### config.mk
export PLATFORM = asap7
export DESIGN_NAME = uart_transmit_state_machine
export DESIGN_NICKNAME = d
export VERILOG_FILES = /design/src/rtl/uart_transmit_state_machine.sv
export SDC_FILE = /design/constraint.sdc
export NUM_CORES = 1
export LEC_CHECK = 0
export ABC_AREA = 1
export BUFFER_PORTS_ARGS = -buffer_cell BUFx2_ASAP7_75t_R
export CAP_MARGIN = 20
export CORE_MARGIN = 1.2
export CORE_UTILIZATION = 61
export CORNER = BC
export DETAILED_ROUTE_END_ITERATION = 8
export PLACE_DENSITY = 0.85
export RECOVER_POWER = 100
export REMOVE_ABC_BUFFERS = 1
export SYNTH_ARGS = -nofsm -noshare
export SYNTH_HDL_FRONTEND = slang
export SYNTH_SLANG_ARGS = --single-unit
### constraint.sdc
# times in ps, capacitances in fF
create_clock -name BITCLK -period 450 [get_ports BITCLK]
set_input_delay 22.5 -clock BITCLK [delete_from_list [all_inputs] [get_ports BITCLK]]
set_output_delay 22.5 -clock BITCLK [all_outputs]
set_load 2 [all_outputs]
### src/rtl/uart_transmit_state_machine.sv
// uart_transmit_state_machine
// ---------------------------------------------------------------------------
// UART transmit engine for the eUSCI_A block. It runs on the baud-rate bit
// clock, so each rising BITCLK edge is one bit period. When the transmit
// buffer holds a character (iTXIFG == 0), the engine takes it and shifts out
// one frame on Tx:
//   start bit, 7 or 8 data bits (LSB- or MSB-first), optional parity,
//   then 1 or 2 stop bits.
// The frame format is latched when the character is loaded, so register
// writes made during a frame only affect the next frame. A character that is
// waiting at the last stop bit is loaded at once, so back-to-back frames have
// no idle bit between them.
//
// Handshake with the register block: TxBEN/setTXIFG pulse for exactly the
// cycle in which TxData is captured. The parent clears the buffer flag on
// that same edge, so iTXIFG reads 1 on the next cycle. setTXCPTIFG pulses
// during the last stop bit only when no further character is waiting.
//
// Ports:
//   BITCLK       in   bit clock, one UART bit period per rising edge
//   reset        in   synchronous, active-low reset
//   wUCPEN       in   parity enable
//   wUCPAR       in   parity select: 0 odd, 1 even
//   wUCMSB       in   1 = MSB-first, 0 = LSB-first
//   wUC7BIT      in   1 = 7-bit data (TxData[6:0]), 0 = 8-bit
//   wUCSPB       in   1 = two stop bits, 0 = one
//   TxData[7:0]  in   transmit buffer contents
//   iTXIFG       in   current UCTXIFG; 0 = buffer holds an unsent character
//   TxBEN        out  buffer-read strobe (combinational)
//   setTXIFG     out  request to set UCTXIFG (combinational)
//   setTXCPTIFG  out  request to set UCTXCPTIFG (combinational)
//   TxBusy       out  frame in progress (registered)
//   Tx           out  serial line, idle high (registered)
// ---------------------------------------------------------------------------
module uart_transmit_state_machine (
    input  logic       BITCLK,
    input  logic       reset,
    input  logic       wUCPEN,
    input  logic       wUCPAR,
    input  logic       wUCMSB,
    input  logic       wUC7BIT,
    input  logic       wUCSPB,
    input  logic [7:0] TxData,
    input  logic       iTXIFG,
    output logic       TxBEN,
    output logic       setTXIFG,
    output logic       setTXCPTIFG,
    output logic       TxBusy,
    output logic       Tx
);

    typedef enum logic [2:0] {
        IDLE   = 3'd0,
        START  = 3'd1,
        DATA   = 3'd2,
        PARITY = 3'd3,
        STOP1  = 3'd4,
        STOP2  = 3'd5
    } state_t;

    // The state names the bit that Tx is currently driving.
    state_t     state_q, state_d;
    logic       tx_q, tx_d;
    logic       busy_q, busy_d;
    logic [7:0] data_q, data_d;
    logic [3:0] cnt_q, cnt_d;      // data bits already placed on Tx
    logic       pen_q, pen_d;
    logic       msb_q, msb_d;
    logic       b7_q, b7_d;
    logic       spb_q, spb_d;
    logic       par_bit_q, par_bit_d;

    logic       last_stop;
    logic       load;
    logic       ones_odd;
    logic [3:0] n_bits;
    logic [2:0] sel_cnt;
    logic [2:0] sel_idx;
    logic       cur_bit;

    assign last_stop = (state_q == STOP2) || ((state_q == STOP1) && !spb_q);
    assign load      = reset && !iTXIFG && ((state_q == IDLE) || last_stop);

    // Parity of the character being loaded, over 7 or 8 bits. Odd parity
    // inverts the raw XOR so the total count of ones becomes odd.
    assign ones_odd  = wUC7BIT ? (^TxData[6:0]) : (^TxData);

    // Data bit to drive next: the first data bit is selected while in
    // START, subsequent ones while in DATA.
    assign n_bits  = b7_q ? 4'd7 : 4'd8;
    assign sel_cnt = (state_q == START) ? 3'd0 : cnt_q[2:0];
    assign sel_idx = msb_q ? ((b7_q ? 3'd6 : 3'd7) - sel_cnt) : sel_cnt;
    assign cur_bit = data_q[sel_idx];

    // State register
    always_ff @(posedge BITCLK) begin
        if (!reset) begin
            state_q   <= IDLE;
            tx_q      <= 1'b1;
            busy_q    <= 1'b0;
            data_q    <= 8'h00;
            cnt_q     <= 4'd0;
            pen_q     <= 1'b0;
            msb_q     <= 1'b0;
            b7_q      <= 1'b0;
            spb_q     <= 1'b0;
            par_bit_q <= 1'b0;
        end else begin
            state_q   <= state_d;
            tx_q      <= tx_d;
            busy_q    <= busy_d;
            data_q    <= data_d;
            cnt_q     <= cnt_d;
            pen_q     <= pen_d;
            msb_q     <= msb_d;
            b7_q      <= b7_d;
            spb_q     <= spb_d;
            par_bit_q <= par_bit_d;
        end
    end

    // Next-state and datapath
    always_comb begin
        state_d   = state_q;
        tx_d      = tx_q;
        busy_d    = busy_q;
        data_d    = data_q;
        cnt_d     = cnt_q;
        pen_d     = pen_q;
        msb_d     = msb_q;
        b7_d      = b7_q;
        spb_d     = spb_q;
        par_bit_d = par_bit_q;

        if (load) begin
            data_d    = TxData;
            pen_d     = wUCPEN;
            msb_d     = wUCMSB;
            b7_d      = wUC7BIT;
            spb_d     = wUCSPB;
            par_bit_d = ones_odd ^ ~wUCPAR;
            cnt_d     = 4'd0;
            tx_d      = 1'b0;
            busy_d    = 1'b1;
            state_d   = START;
        end else begin
            case (state_q)
                IDLE: begin
                    tx_d   = 1'b1;
                    busy_d = 1'b0;
                end
                START: begin
                    tx_d    = cur_bit;
                    cnt_d   = 4'd1;
                    state_d = DATA;
                end
                DATA: begin
                    if (cnt_q == n_bits) begin
                        if (pen_q) begin
                            tx_d    = par_bit_q;
                            state_d = PARITY;
                        end else begin
                            tx_d    = 1'b1;
                            state_d = STOP1;
                        end
                    end else begin
                        tx_d  = cur_bit;
                        cnt_d = cnt_q + 4'd1;
                    end
                end
                PARITY: begin
                    tx_d    = 1'b1;
                    state_d = STOP1;
                end
                STOP1: begin
                    tx_d = 1'b1;
                    if (spb_q) begin
                        state_d = STOP2;
                    end else begin
                        busy_d  = 1'b0;
                        state_d = IDLE;
                    end
                end
                STOP2: begin
                    tx_d    = 1'b1;
                    busy_d  = 1'b0;
                    state_d = IDLE;
                end
                default: begin
                    tx_d    = 1'b1;
                    busy_d  = 1'b0;
                    state_d = IDLE;
                end
            endcase
        end
    end

    // Outputs
    always_comb begin
        TxBEN       = load;
        setTXIFG    = load;
        setTXCPTIFG = reset && last_stop && iTXIFG;
        TxBusy      = busy_q;
        Tx          = tx_q;
    end

endmodule

### asap7_excerpts/config.mk
# Excerpt of asap7/config.mk
# A value set with ?= is a default, which the design's own settings replace.
export DONT_USE_CELLS          = *x1p*_ASAP7* *xp*_ASAP7*
export DONT_USE_CELLS          += SDF* ICG*
export IO_PLACER_H             ?= M4
export IO_PLACER_V             ?= M5
export MIN_ROUTING_LAYER       ?= M2
export MIN_CLK_ROUTING_LAYER   ?= M4
export MAX_ROUTING_LAYER       ?= M7
### asap7_excerpts/tech.lef
# Excerpt of asap7/lef/asap7_tech_1x_201209.lef
LAYER M1
  TYPE ROUTING ;
  DIRECTION VERTICAL ;
  PITCH 0.036 ;
  WIDTH 0.018 ;
END M1
LAYER M2
  TYPE ROUTING ;
  DIRECTION HORIZONTAL ;
  WIDTH 0.018 ;
  PITCH 0.045 0.036 ;
END M2
LAYER M3
  TYPE ROUTING ;
  DIRECTION VERTICAL ;
  PITCH 0.036 ;
  WIDTH 0.018 ;
END M3
LAYER M4
  TYPE ROUTING ;
  DIRECTION HORIZONTAL ;
  PITCH 0.048 ;
  WIDTH 0.024 ;
END M4
LAYER M5
  TYPE ROUTING ;
  DIRECTION VERTICAL ;
  PITCH 0.048 ;
  WIDTH 0.024 ;
END M5
LAYER M6
  TYPE ROUTING ;
  DIRECTION HORIZONTAL ;
  PITCH 0.064 ;
  WIDTH 0.032 ;
END M6
LAYER M7
  TYPE ROUTING ;
  DIRECTION VERTICAL ;
  PITCH 0.064 ;
  WIDTH 0.032 ;
  TYPE ROUTING ;
  DIRECTION VERTICAL ;
END M7
# Excerpt of asap7/lef/asap7sc7p5t_28_R_1x_220121a.lef
SITE asap7sc7p5t
  CLASS CORE ;
  SIZE 0.054 BY 0.270 ;
END asap7sc7p5t
### asap7_excerpts/setRC.tcl
# Excerpt of asap7/setRC.tcl
# kohm/um and fF/um, for estimates until the routed wires are extracted.
set_layer_rc -layer M2 -resistance 4.62311E-02 -capacitance 1.84542E-01
set_layer_rc -layer M3 -resistance 3.63251E-02 -capacitance 1.53955E-01
set_layer_rc -layer M4 -resistance 2.03083E-02 -capacitance 1.89434E-01
set_layer_rc -layer M5 -resistance 1.93005E-02 -capacitance 1.71593E-01
set_layer_rc -layer M6 -resistance 1.18619E-02 -capacitance 1.76146E-01
set_layer_rc -layer M7 -resistance 1.25311E-02 -capacitance 1.47030E-01
set_wire_rc -signal -resistance 3.23151E-02 -capacitance 1.73323E-01
set_wire_rc -clock -resistance 5.13971E-02 -capacitance 1.44549E-01
### asap7_excerpts/cells.lib
/* An excerpt, not the whole library; the values are those that the flow read. Cells: for some kinds
   of gate, the type with the most instances after synthesis of the first run. Some cells of the
   worst setup path after synthesis of the first run are included. Delay tables are given for some
   arcs of that path, cut to the rows and columns near its slews and loads. Of an arc's conditions,
   only those that set its delay on the path are kept. The other tables are samples, cut to their
   first index points. All files have the units and conditions of the first. Other cells, attributes
   and tables are omitted. */
/* asap7/lib/NLDM/asap7sc7p5t_AO_RVT_FF_nldm_211120.lib.gz */
library (asap7sc7p5t_AO_RVT_FF_nldm_211120) {
  delay_model : table_lookup;
  capacitive_load_unit (1,ff);
  leakage_power_unit : "1pW";
  time_unit : "1ps";
  voltage_unit : "1V";
  nom_temperature : 0;
  nom_voltage : 0.77;
  operating_conditions (PVT_0P77V_0C) {
    process : 1;
    temperature : 0;
    voltage : 0.77;
  }
  lu_table_template (delay_template_7x7_x1) {
    variable_1 : input_net_transition;
    variable_2 : total_output_net_capacitance;
  }
  cell (AO21x1_ASAP7_75t_R) {
    area : 0.08748;
    pin (Y) {
      direction : output;
      function : "(A1 * A2) + (B)";
      max_capacitance : 46.08;
      timing () {
        related_pin : "B";
        timing_sense : positive_unate;
        timing_type : combinational;
        when : "(!A1 * A2)";
        cell_rise (delay_template_7x7_x1) {
          index_1 ("10, 20");
          index_2 ("0.72, 1.44, 2.88, 5.76");
          values ( \
            "11.8318, 13.9384, 17.8686, 25.4949", \
            "13.9533, 16.1035, 20.0729, 27.7224" \
          );
        }
      }
    }
    pin (A1) {
      direction : input;
      capacitance : 0.620008;
    }
    pin (A2) {
      direction : input;
      capacitance : 0.634173;
    }
    pin (B) {
      direction : input;
      capacitance : 0.634463;
    }
  }
}
/* asap7/lib/NLDM/asap7sc7p5t_INVBUF_RVT_FF_nldm_220122.lib.gz */
library (asap7sc7p5t_INVBUF_RVT_FF_nldm_211120) {
  lu_table_template (delay_template_7x7_x1) {
    variable_1 : input_net_transition;
    variable_2 : total_output_net_capacitance;
  }
  cell (INVx1_ASAP7_75t_R) {
    area : 0.04374;
    leakage_power () {
      value : 32.6162;
    }
    pin (Y) {
      direction : output;
      function : "!A";
      max_capacitance : 46.08;
    }
    pin (A) {
      direction : input;
      capacitance : 0.683716;
    }
  }
  cell (INVx2_ASAP7_75t_R) {
    area : 0.05832;
    pin (Y) {
      direction : output;
      function : "!A";
      max_capacitance : 92.16;
      timing () {
        related_pin : "A";
        timing_sense : negative_unate;
        timing_type : combinational;
        cell_rise (delay_template_7x7_x1) {
          index_1 ("5, 10, 20, 40, 80");
          index_2 ("2.88, 5.76, 11.52");
          values ( \
            "6.83512, 10.7036, 18.2808", \
            "8.52927, 12.3304, 19.9639", \
            "11.2629, 15.8389, 23.4689", \
            "14.9511, 21.1601, 30.3434", \
            "20.1642, 28.4331, 40.8575" \
          );
        }
      }
    }
    pin (A) {
      direction : input;
      capacitance : 1.32045;
    }
  }
}
/* asap7/lib/NLDM/asap7sc7p5t_OA_RVT_FF_nldm_211120.lib.gz */
library (asap7sc7p5t_OA_RVT_FF_nldm_211120) {
  lu_table_template (delay_template_7x7_x1) {
    variable_1 : input_net_transition;
    variable_2 : total_output_net_capacitance;
  }
  cell (OAI22x1_ASAP7_75t_R) {
    area : 0.1458;
    pin (Y) {
      direction : output;
      function : "(!A1 * !A2) + (!B1 * !B2)";
      max_capacitance : 46.08;
      timing () {
        related_pin : "A1";
        timing_sense : negative_unate;
        timing_type : combinational;
        when : "(!A2 * B1 * !B2)";
        cell_fall (delay_template_7x7_x1) {
          index_1 ("10, 20");
          index_2 ("0.72, 1.44, 2.88");
          values ( \
            "8.78707, 10.2902, 13.203", \
            "11.0838, 12.966, 16.2513" \
          );
        }
      }
    }
    pin (A1) {
      direction : input;
      capacitance : 1.19764;
    }
    pin (A2) {
      direction : input;
      capacitance : 1.33519;
    }
    pin (B1) {
      direction : input;
      capacitance : 1.10439;
    }
    pin (B2) {
      direction : input;
      capacitance : 1.24926;
    }
  }
}
/* asap7/lib/NLDM/asap7sc7p5t_SIMPLE_RVT_FF_nldm_211120.lib.gz */
library (asap7sc7p5t_SIMPLE_RVT_FF_nldm_250407) {
  lu_table_template (delay_template_7x7) {
    variable_1 : input_net_transition;
    variable_2 : total_output_net_capacitance;
  }
  cell (NAND2x1_ASAP7_75t_R) {
    area : 0.08748;
    cell_leakage_power : 73.0228;
    leakage_power () {
      value : 73.0228;
    }
    pin (Y) {
      direction : output;
      function : "(!A) + (!B)";
      max_capacitance : 46.08;
      timing () {
        related_pin : "B";
        timing_sense : negative_unate;
        timing_type : combinational;
        cell_fall (delay_template_7x7) {
          index_1 ("10, 20, 40");
          index_2 ("0.72, 1.44");
          values ( \
            "6.2146, 8.04685", \
            "7.52647, 9.95867", \
            "9.01385, 12.2779" \
          );
        }
      }
    }
    pin (A) {
      direction : input;
      capacitance : 1.07898;
    }
    pin (B) {
      direction : input;
      capacitance : 1.08055;
    }
  }
  cell (NOR2x1_ASAP7_75t_R) {
    area : 0.08748;
    cell_leakage_power : 45.8729;
    leakage_power () {
      value : 45.8729;
    }
    pin (Y) {
      direction : output;
      function : "(!A * !B)";
      max_capacitance : 46.08;
    }
    pin (A) {
      direction : input;
      capacitance : 1.08944;
    }
    pin (B) {
      direction : input;
      capacitance : 1.10419;
    }
  }
}
/* asap7/lib/NLDM/asap7sc7p5t_SEQ_RVT_FF_nldm_220123.lib */
library (asap7sc7p5t_SEQ_RVT_FF_nldm_220123) {
  power_lut_template (passive_power_template_7x1) {
    variable_1 : input_transition_time;
  }
  cell (DFFHQNx1_ASAP7_75t_R) {
    area : 0.2916;
    leakage_power () {
      value : 150.698;
    }
    pin (QN) {
      direction : output;
      function : "IQN";
      max_capacitance : 46.08;
    }
    pin (CLK) {
      direction : input;
      capacitance : 0.52201;
      internal_power () {
        when : "(!D * !QN)";
        fall_power (passive_power_template_7x1) {
          index_1 ("5, 10, 20");
          values ( \
            "0.729938, 0.724046, 0.718802" \
          );
        }
      }
    }
    pin (D) {
      direction : input;
      capacitance : 0.62135;
    }
    ff (IQN,IQNN) {
      clocked_on : "CLK";
      next_state : "!D";
    }
  }
}
# --- After elaboration in Yosys (flattened, before gate mapping) ---
# Index checks and enable logic that the tools add are counted.
totals:
  output_inout_bits: 5
  reg_bits: 22
  input_bits: 16
op_classes:
  n_reduce_logical: 19
  n_mux: 21
  bitwise: 4
  n_eq_ne: 12
  magnitude_cmp: 1
  add_sub_neg: 2
ops:
  columns: ["op", "n"]
  rows:
  - ["3-bit two-way mux", 5]
  - ["3-bit one-hot mux with 5 select lines", 1]
  - ["1-bit two-way mux", 9]
  - ["4-bit two-way mux", 2]
  - ["4-bit one-hot mux with 2 select lines", 1]
  - ["2-bit AND reduction", 4]
  - ["8-bit parity", 1]
  - ["7-bit parity", 1]
  - ["3-bit by 2-bit == test with 1-bit output, second input constant", 2]
  - ["3-bit == test, second input constant", 2]
  - ["2-bit != test, second input constant", 3]
  - ["3-bit != test, second input constant", 2]
  - ["1-bit logical AND", 5]
  - ["4-bit by 1-bit adder with 4-bit output, second input constant", 1]
  - ["4-bit == test", 1]
  - ["3-bit by 4-bit < comparator with 1-bit output, second input constant", 1]
  - ["1-bit one-hot mux with 2 select lines", 2]
  - ["1-bit binary-select mux with 3-bit select", 1]
  - ["3-bit by 1-bit == test with 1-bit output, second input constant", 1]
  - ["3-bit logical NOT", 1]
  - ["1-bit NOT", 3]
  - ["3-bit OR reduction", 1]
  - ["3-bit subtractor", 1]
  - ["1-bit logical NOT", 2]
  - ["5 further kinds", 6]

# --- Logic depth before layout (Yosys ltp) ---
# Gate-level depths: netlist of the first run.
logic_depth:
  word_depth: 9
  depth_mapped: 12
  ltp_nobuf: 11

# --- Worst setup path after synthesis of the first run ---
# OpenSTA, ideal clock, no wires.
synth_timing:
  path_type: "reg-to-reg"
  from: "register state_q[2]"
  to: "register cnt_q[3]"
  path_buffers: 0
  setup_slack_ps: 260.9
  setup_ps: 11.4
  stages_incl_launch_ff: 10
  synth_period_minus_slack_ps: 189.1
  arrival_ps: 177.6
  required_ps: 438.6
  cell_sequence: "DFFHQNx1 > INVx2 > NAND2x1 > AO21x1 > NAND2x1 > AND3x4 > NOR2x2 > INVx2 > AO21x1 > OAI22x1"
synth_between:
  elab_chain_len: 6
  elab_cells_between_ends: 14
synth_rtl:
  columns: ["item", "line_no", "text"]
  rows:
  - ["start, declared", "62", "state_t state_q, state_d;"]
  - ["start signal, assigned", "109", "state_q <= state_d;"]
  - ["3-bit == test", "81", "assign last_stop = (state_q == STOP2) || ((state_q == STOP1) && !spb_q);"]
  - ["1-bit logical AND", "81", null]
  - ["1-bit logical OR", "81", null]
  - ["1-bit logical OR", "82", "assign load = reset && !iTXIFG && ((state_q == IDLE) || last_stop);"]
  - ["1-bit logical AND", "82", null]
  - ["2-bit OR reduction (no line)", null, null]
  - ["end signal, assigned", "113", "cnt_q <= cnt_d;"]
  - ["end, declared", "66", "logic [3:0] cnt_q, cnt_d;"]
# Parallel ways exist; a longest one is shown, timed or not.
# A chain may end at the register's enable or synchronous reset.

# --- Worst setup path after layout of the first run ---
# Ends and elaborated chain as after synthesis.

# --- The excerpt's cells in the synthesized netlist of the first run ---
synth_cells_by_type:
  columns: ["lib_cell", "n", "area_um2"]
  rows:
  - ["INVx1", 26, 1.137]
  - ["DFFHQNx1", 22, 6.415]
  - ["NAND2x1", 16, 1.400]
  - ["NOR2x1", 13, 1.137]
  - ["AO21x1", 7, 0.612]
  - ["INVx2", 3, 0.175]
  - ["OAI22x1", 2, 0.292]
  - ["types not in the excerpt (22)", 69, 8.602]
  - ["total", 158, 19.770]

# --- Slew, load and delay along the worst setup path after synthesis of the first run ---
# OpenSTA, ideal clock, no wires.
synth_path_start:
  path_type: "reg-to-reg"
  launch_clock_arrival_ps: 0.0
synth_path_arcs:
  columns: ["lib_cell", "pins", "edges", "input_transition_ps", "load_fF", "arc_delay_ps"]
  rows:
  - ["DFFHQNx1", "CLK -> QN", "rise -> fall", 0.0, 5.63, 48.5]
  - ["INVx2", "A -> Y", "fall -> rise", 37.6, 4.45, 17.8]
  - ["NAND2x1", "B -> Y", "rise -> fall", 21.9, 0.63, 7.4]
  - ["AO21x1", "B -> Y", "fall -> fall", 9.4, 1.76, 19.0]
  - ["NAND2x1", "B -> Y", "fall -> rise", 12.1, 1.08, 9.4]
  - ["AND3x4", "A -> Y", "rise -> rise", 12.1, 5.83, 23.9]
  - ["NOR2x2", "B -> Y", "rise -> fall", 15.0, 4.18, 12.1]
  - ["INVx2", "A -> Y", "fall -> rise", 15.8, 4.15, 12.0]
  - ["AO21x1", "B -> Y", "rise -> rise", 15.8, 2.29, 17.5]
  - ["OAI22x1", "A1 -> Y", "rise -> fall", 16.6, 0.62, 10.1]
synth_path_end:
  arrival_ps: 177.6
  required_ps: 438.6
  setup_slack_ps: 260.9

==> results of run 1 <==
-- sequential cells by signal, indices dropped and copies added, names as in the netlist --
register   count
spb_q          1
pen_q          1
cnt_q          4
b7_q           1
Tx             1
TxBusy         1
data_q         8
msb_q          1
state_q        3
par_bit_q      1
-- final timing paths --
check                   from         to  slack (ps)  cells past startpoint
setup / recovery  state_q[2]   cnt_q[3]         169                      9
hold / removal     TxData[7]  data_q[7]         0.2                      2
setup reg to reg  state_q[2]   cnt_q[3]         169                      9
hold reg to reg    par_bit_q  par_bit_q          37                      1
-- cells in the final DEF (no fill, tap or decap) --
| cell | netlist | routed |
|---|---|---|
| OA21x2 | 6 | 6 |
| BUFx2 | 1 | 33 |
| INVx5 | 1 | 1 |
| AO22x1 | 12 | 12 |
| NOR2x2 | 3 | 1 |
| INVx2 | 3 | 1 |
| INVx1 | 26 | 28 |
| AO21x2 | 1 | 1 |
| AO21x1 | 7 | 7 |
| XOR2x2 | 9 | 9 |
| OA211x2 | 1 | 1 |
| AOI21x1 | 6 | 6 |
| NAND3x1 | 1 | 1 |
| AND2x2 | 2 | 2 |
| OAI22x1 | 2 | 2 |
| BUFx4f | 0 | 1 |
| OR5x1 | 1 | 1 |
| AND4x2 | 1 | 1 |
| NAND2x2 | 2 | 2 |
| INVx4 | 1 | 1 |
| OAI21x1 | 6 | 6 |
| DFFHQNx1 | 22 | 22 |
| XNOR2x2 | 2 | 2 |
| NOR2x1 | 13 | 15 |
| INVx3 | 1 | 1 |
| NAND2x1 | 16 | 16 |
| AND3x4 | 2 | 1 |
| AND3x1 | 6 | 7 |
-- cells by family (layout without fill, tap and decap cells) --
group | Yosys count | after routing | share of synthesized area (%)
AOI/OAI and AO/OA | 41 | 41 | 23.8
and+or+nand+nor | 47 | 47 | 24.1
xor gates and xnor gates | 11 | 11 | 8.92
buffers and inverters | 37 | 66 | 10.7
DFF | 22 | 22 | 32.4
-- routing by layer --
layer  vias up  track usage, %
M1         564               -
M2         694            13.4
M3          70            14.2
M7           -               0
M6           0               0
M5           0            2.64
M4          11            2.40
-- layout make-up --
class | count | area [um2]
Timing Repair Buffer | 30 | 2.19
Inverter | 32 | 1.55
Fill cell | 152 | 7.67
Sequential cell | 22 | 6.42
Clock buffer | 4 | 0.335
Tap cell | 40 | 1.17
Multi-Input combinational cell | 99 | 11.0
-- through the flow --
| stage | setup slack, ps | instance area (um2) | power (mW) | util, % | hold slack, ps |
|---|---|---|---|---|---|
| floorplan | 242 | 19.2 | 0.138 | - | 17.6 |
| global placement | 235 | 21.9 | 0.147 | 72.1 | 35.7 |
| detailed placement | 230 | 21.9 | 0.148 | 72.1 | 36.6 |
| CTS | 225 | 22.7 | 0.184 | 74.9 | 0.0559 |
| global route | 147 | 22.7 | 0.189 | 74.7 | 0.109 |
| finish | 169 | 22.7 | 0.184 | 74.7 | 0.175 |
-- timing repair --
| action | 4_1_cts | 5_1_grt |
|---|---|---|
| hold buffers | 7 | 3 |
| hold endpoints to repair | 7 | 3 |
| endpoints found under the setup margin | 0 | 0 |
-- critical path: cells and delay by family (launching register included) --
family                 cells  cell delay [ps]
AND/OR/NAND/NOR            4              110
flip-flops                 1               55
buffers and inverters      2               60
AO/OA/AOI/OAI              3               53
-- power by group --
group	total (mW)	leakage (nW)	internal, mW	switching (mW)
sequential	0.0874	3.55	0.0822	0.00521
clock	0.0375	0.217	0.0144	0.0231
combinational	0.0588	10.1	0.0280	0.0308
==> flow_metrics.tcl, run 1 <==
set metrics [dict create \
    ys_seq_elements 22 \
    fin_crit_sh_pct 62.5 \
    h-tree-depth 1 \
    hold_viol 0 \
    worstPathArrival_ps 318 \
    required_ps 487 \
    power.leakage_nw 13.8 \
    start_kind "register" \
    fp.coreArea_um2 30.3 \
    drc 0 \
    die_y_um 8.09 \
    hold_path_class "in2reg" \
    start_util_pct 65.2 \
    critPathSlowestCell "DFFHQNx1" \
    ys_warn_count 1 \
    fin_nets 204 \
    cp_cell_sequence "INVx1 > NAND2x1 > AO21x1 > NAND2x1 > AND3x1 > NOR2x1 > INVx1 > AO21x1 > OAI22x1" \
    m4WireLength_um 34 \
    syn_inst 158 \
    fp.dieW_um 8.09 \
    dr_total_vias 1339 \
    track_usage_pct 6.73 \
    rsz0062_at_grt "no" \
    seq_area_frac_synth_pct 32.4 \
    drt_iter0_drc 25 \
    avgSynthCellArea_um2 0.125 \
    clk_latency_ps 36 \
    place.gp.congestion 0.492 \
    synth_common_cells "26 x INVx1, 22 x DFFHQNx1, 16 x NAND2x1" \
    dp_hpwl_um 270 \
    power_density_nw_per_um2 8110 \
    overflow 0 \
    fmax_mhz 3550 \
    synth_cell_types 29 \
    clk_path_buf_depth 2 \
    drt-vias-per-instance 5.90 \
    grt_pass1_wl_um 581 \
    root_buffer "BUFx2" \
    ys.flop_type "DFFHQNx1" \
    clk_pin_slew_ps 29 \
    end_kind "register" \
    max-slew-margin-rel_pct 76.4 \
    placed_cells 213 \
    final_antenna_net_count 0 \
    synth_area_leader_cell "DFFHQNx1" \
    dr_wl_m3_um 179 \
    diodes 0 \
    portBuffers 20 \
    ir_drop_mv 3.70 \
    ys_async_sr_fraction_pct 0 \
    cap_violations 0 \
    slowest_delay_ps 55 \
    syn_to_final_growth_pct 14.6 \
    synth.area.top_cells "DFFHQNx1 32%, AO22x1 8.0%, XOR2x2 7.3%" \
    layout-drive-gt1-share_pct 34.2 \
    final_max_slew_viol_count 0 \
    numClockSinks 22 \
    fp-row-count 20 \
    status "complete, no violations" \
    crit_path_max_fanout 18 \
    cts_made_buffers 3 \
    dr.pass1.iters 2 \
    fin_skew_ps 2.88 \
    wl_m2_um 115 \
    grt_max_degree 19 \
    yosysTopAreaCellShare_pct 32.4 \
    post-cts-setup-buffers 0 \
    syn_area_um2 19.8 \
    wire_per_inst_um 1.50 \
    post_layout_nonfiller_instances 227 \
    ios 21 \
    period_needed_ps 281 \
    dieArea_um2 65.5 \
    cts_tree "built" \
    highest_layer "M5" \
    cts_resized 0 \
    setup_viol 0 \
    crit_type "reg2reg" \
    tns_ps 0 \
    yosysMostFrequentCell "INVx1" \
    worstMarginPinSlew_ps 75.6 \
    grt_pass1_vias 1311 \
    routed_wl_um 340 \
]
Power figures use the tool's default switching activity.
==> run 2: changes to the inputs <==
Settings changed: CORE_UTILIZATION 61 to 52, PLACE_DENSITY 0.85 to 0.77.
Clock period 450 ps to 255 ps, I/O delays scaled along.
==> run 2 against run 1 <==
Register-to-register slack worse by 140 ps. Sequential cell count stayed put. Core utilization is 10 points lower. Critical path type unchanged. Highest routed layer unchanged. Hold slack better by 1.4 ps. Critical endpoint unchanged.
==> flow_metrics.tcl, run 2 (synthesized netlist as in run 1, its figures left out) <==
set metrics [dict create \
    clkPwrFrac_pct 20.3 \
    drt_iter0_drc 1 \
    clk_path_buf_depth 2 \
    status "complete, no violations" \
    fin_crit_sh_pct 89.0 \
    worstPathArrival_ps 254 \
    tns_ps 0 \
    cap_violations 0 \
    drc 0 \
    seqPwrFrac_pct 47.3 \
    portBuffers 20 \
    cts_tree "built" \
    cts_hold_buf 14 \
    ir_drop_mv 3.87 \
    overflow 0 \
    largest_register_ffs 8 \
    clk_pin_slew_ps 27 \
    h-tree-depth 1 \
    grt_pass1_vias 1378 \
    internal-power_mw 0.222 \
    end_kind "register" \
    total_power_mw 0.325 \
    swShare_pct 31.9 \
    reg.largest.list "data_q: 8 flops, cnt_q: 4 flops, state_q: 3 flops" \
    power_density_nw_per_um2 14000 \
    post-cts-setup-buffers 0 \
    dp_hpwl_um 252 \
    layout-drive-gt1-share_pct 37.5 \
    syn_to_final_growth_pct 18.0 \
    cts_resized 0 \
    fill_cells 192 \
    ff2ff_setup_slack_ps 28 \
    post_layout_nonfiller_instances 236 \
    grt_max_degree 19 \
    fp.coreArea_um2 36.2 \
    regMostFlops "data_q" \
    fp.dieW_um 8.57 \
    die_y_um 8.57 \
    wire_per_inst_um 1.32 \
    grt_pass1_wl_um 563 \
    worstRegToRegCells 9 \
    seqCellArea_um2 6.42 \
    holdPathStages 3 \
    ios 21 \
    fp-row-count 22 \
    routed_wl_um 312 \
    final_cell_mix "38 x BUFx2, 27 x INVx1, 22 x DFFHQNx1" \
    multi_input_area_um2 11.2 \
    crit_path_max_fanout 18 \
    place.gp.congestion 0.489 \
    setup_viol 0 \
    rsz0062_at_grt "no" \
    period_needed_ps 227 \
    final_max_slew_viol_count 0 \
    fmax_mhz 4410 \
    start_util_pct 54.5 \
    track_usage_pct 5.61 \
    power.leakage_nw 14.2 \
    max-slew-margin-rel_pct 79.0 \
    numClockSinks 22 \
    dr_total_vias 1339 \
    worstMarginPinSlew_ps 67.2 \
    start_kind "register" \
    crit_type "reg2reg" \
    clk_latency_ps 35 \
    cts_made_buffers 3 \
    drt-vias-per-instance 5.67 \
    dieArea_um2 73.4 \
    hold_path_class "in2reg" \
    final_antenna_net_count 0 \
    p_switching_mw 0.104 \
    diodes 0 \
    hold_viol 0 \
    fin_skew_ps 2.63 \
    combPwrFrac_pct 32.4 \
    final_common_cell "BUFx2" \
    required_ps 282 \
    placed_cells 217 \
    root_buffer "BUFx2" \
    dr.pass1.iters 2 \
    fin_nets 209 \
    finish.utilization_pct 64.4 \
]
## run 2: layout make-up
class | count | share of cell area, %
Timing Repair Buffer | 35 | 10.9
Sequential cell | 22 | 27.5
Tap cell | 44 | 5.50
Inverter | 32 | 6.69
Clock buffer | 4 | 1.44
Multi-Input combinational cell | 99 | 47.9
## run 2: power groups by stage
stage,Sequential (mW),Combinational [mW],Clock (mW)
global placement,0.159,0.100,0
floorplan,0.158,0.0854,0
CTS,0.154,0.106,0.0669
global route,0.155,0.111,0.0708
finish,0.154,0.105,0.0660
detailed placement,0.159,0.101,0
## run 2: layer usage
metal / vias up / routed length (um) / share of wire, % / GRT usage, %
M1: 574 / - / - / -
M2: 707 / 122 / 39 / 11.2
M3: 49 / 156 / 50 / 12.0
M4: 9 / 23 / 7.4 / 2.23
M5: 0 / 9 / 2.9 / 1.59
M6: 0 / 0 / 0 / 0
M7: - / 0 / 0 / 0
## run 2: through the flow
stage	worst slack (ps)	hold WS, ps	instance area, um2
detailed placement	34.4	27.6	22.0
global route	18.5	0.0229	23.3
floorplan	47.3	7.85	19.2
CTS	33.8	0.163	23.3
finish	28.1	1.62	23.3
global placement	39.7	27.4	22.0
## run 2: path summary, 6_finish.rpt
path	end	from
setup reg to reg	cnt_q[3]	state_q[2]
hold / removal	msb_q	wUCMSB
hold reg to reg	par_bit_q	par_bit_q
setup / recovery	cnt_q[3]	state_q[2]
## run 2: worst max-delay path, cell delays in order (launching register included)
cell	delay, ps
DFFHQNx1	56
INVx1	25
NAND2x1	12
AO21x1	17
NAND2x1	8
AND3x4	25
NOR2x2	23
INVx2	15
AO21x1	23
OAI22x1	10
==> run 3: changes to the inputs <==
Settings changed: PLACE_DENSITY 0.77 to not set, PLACE_DENSITY_LB_ADDON set to 0.25.
==> run 3 against run 2 <==
Sequential cell count unchanged. Fmax down 1.3%. Count of clock-buffer cells in the layout unchanged. Critical path depth unchanged. Power down 0.18%. Final cell count up 0.85%. Non-clock buffer count up 2. Critical path type unchanged. Largest cell class unchanged. Largest power group unchanged.
==> flow_metrics.tcl, run 3 (synthesized netlist as in run 1, its figures left out) <==
set metrics [dict create \
    cap_violations 0 \
    cts_made_buffers 3 \
    root_buffer "BUFx2" \
    r2r-end "cnt_q[3]" \
    numClockSinks 22 \
    die_y_um 8.57 \
    final_common_cell "BUFx2" \
    multi_input_area_um2 11.2 \
    largest_register_ffs 8 \
    required_ps 282 \
    hold_path_class "in2reg" \
    fmax_mhz 4350 \
    start_kind "register" \
    setup_ws_ps 25.1 \
    tns_ps 0 \
    rsz0062_at_grt "no" \
    power_density_nw_per_um2 13900 \
    worstMarginPinSlew_ps 67.0 \
    place_ws_ps 33.5 \
    grt_max_degree 19 \
    ios 21 \
    dp_hpwl_um 252 \
    grt_pass1_vias 1348 \
    crit_end "cnt_q[3]" \
    fp.dieW_um 8.57 \
    cp_top_family "simple AND/OR/NAND/NOR gates" \
    clk_path_buf_depth 2 \
    dieArea_um2 73.4 \
    place.gp.congestion 0.479 \
    fill_cells 198 \
    gr-usage-m4_pct 1.69 \
    cts_resized 0 \
    final_cell_mix "40 x BUFx2, 29 x INVx1, 22 x DFFHQNx1" \
    fin_skew_ps 3.01 \
    dr_total_vias 1346 \
    cts_tree "built" \
    gr-max-usage-layer "M2" \
    path_buf_inv 2 \
    fp.coreArea_um2 36.2 \
    holdWs_ps 1.78 \
    h-tree-depth 1 \
    clk_latency_ps 36 \
    ir_drop_mv 3.49 \
    worstRegToRegCells 9 \
    post-cts-setup-buffers 0 \
    crit_path_max_fanout 18 \
    final_max_slew_viol_count 0 \
    fp-row-count 22 \
    grt_pass1_wl_um 549 \
    fin_nets 211 \
    routed_wl_um 315 \
    slowest_delay_ps 56 \
    layout-drive-gt1-share_pct 37.1 \
    status "complete, no violations" \
    dr.pass1.iters 2 \
    final_antenna_net_count 0 \
    worstPathArrival_ps 257 \
    max-slew-margin-rel_pct 79.0 \
    cp_cell_sequence "INVx1 > NAND2x1 > AO21x1 > NAND2x1 > AND3x4 > NOR2x2 > INVx2 > AO21x1 > OAI22x1" \
    r2r_start "state_q[2]" \
    wire_per_inst_um 1.32 \
    period_needed_ps 230 \
    reg.largest.list "data_q: 8 flops, cnt_q: 4 flops, state_q: 3 flops" \
    ff2ff_setup_slack_ps 25 \
    diodes 0 \
    drc 0 \
    drt_iter0_drc 36 \
    fin_crit_sh_pct 90.1 \
    setup_viol 0 \
    total_power_mw 0.325 \
    finish.utilization_pct 64.6 \
    start_util_pct 54.5 \
    syn_to_final_growth_pct 18.4 \
    seqCellArea_um2 6.42 \
    track_usage_pct 5.59 \
    critPathSlowestCell "DFFHQNx1" \
    end_kind "register" \
    portBuffers 20 \
    gr-usage-m2_pct 11.8 \
    drt-vias-per-instance 5.66 \
    power.leakage_nw 14.2 \
    regMostFlops "data_q" \
    startpoint "state_q[2]" \
    cp.depth 9 \
    grt_util_m3_pct 11.5 \
    overflow 0 \
    clk_pin_slew_ps 28 \
    hold_viol 0 \
    crit_type "reg2reg" \
]
-- run 3: cell types whose count changed in the layout (fill, tap and decap cells not counted) --
| cell | previous run | this run |
|---|---|---|
| BUFx2 | 38 | 40 |
| INVx4 | 1 | 0 |
| INVx1 | 27 | 29 |
| INVx2 | 2 | 1 |
-- run 3: power by group --
group          leakage (nW)  internal, mW  switching, mW  total (mW)
Combinational          10.5        0.0514         0.0532       0.105
Clock                 0.217        0.0255         0.0407      0.0662
Sequential             3.55         0.145        0.00898       0.154
-- run 3: how the worst min path moves through the flow --
stage | endpoint | startpoint | cells after the start | slack (ps)
after CTS | msb_q | wUCMSB | 3 | 0.1
after detailed placement | Tx | reset | 2 | 28
after global routing | data_q[2] | TxData[2] | 3 | 0.4
after global placement | Tx | reset | 2 | 27
final | b7_q | wUC7BIT | 3 | 2
after floorplan | Tx | reset | 1 | 8
-- run 3: worst reg2reg max path: stages, from the launching register on --
cell and delay (ps):
DFFHQNx1 56, INVx1 26, NAND2x1 13, AO21x1 17, NAND2x1 8, AND3x4 26, NOR2x2 24, INVx2 19
AO21x1 23, OAI22x1 10
-- run 3: layout make-up --
cell class | instances | area share (%)
multi-input combinational | 99 | 47.8
sequential | 22 | 27.4
timing repair buffer | 37 | 11.5
inverter | 32 | 6.41
tap | 44 | 5.48
clock buffer | 4 | 1.43
-- run 3: metal layers --
metal / wire (um) / part of all wire (%) / vias up
M6: 0 / 0 / 0
M1: - / - / 578
M4: 21 / 6.7 / 8
M3: 153 / 49 / 51
M2: 130 / 41 / 709
M5: 8 / 2.5 / 0
M7: 0 / 0 / -
-- run 3: timing repair --
item                                    4_1_cts  5_1_grt
hold buffers                                 15        2
endpoints found under the hold margin        14        2
endpoints found under the setup margin        0        0
-- run 3: through the flow --
stage	instance area, um2	std cells
global route	23.4	238
finish	23.4	238
CTS	23.4	236
global placement	22.0	217
floorplan	19.2	153
detailed placement	22.0	217
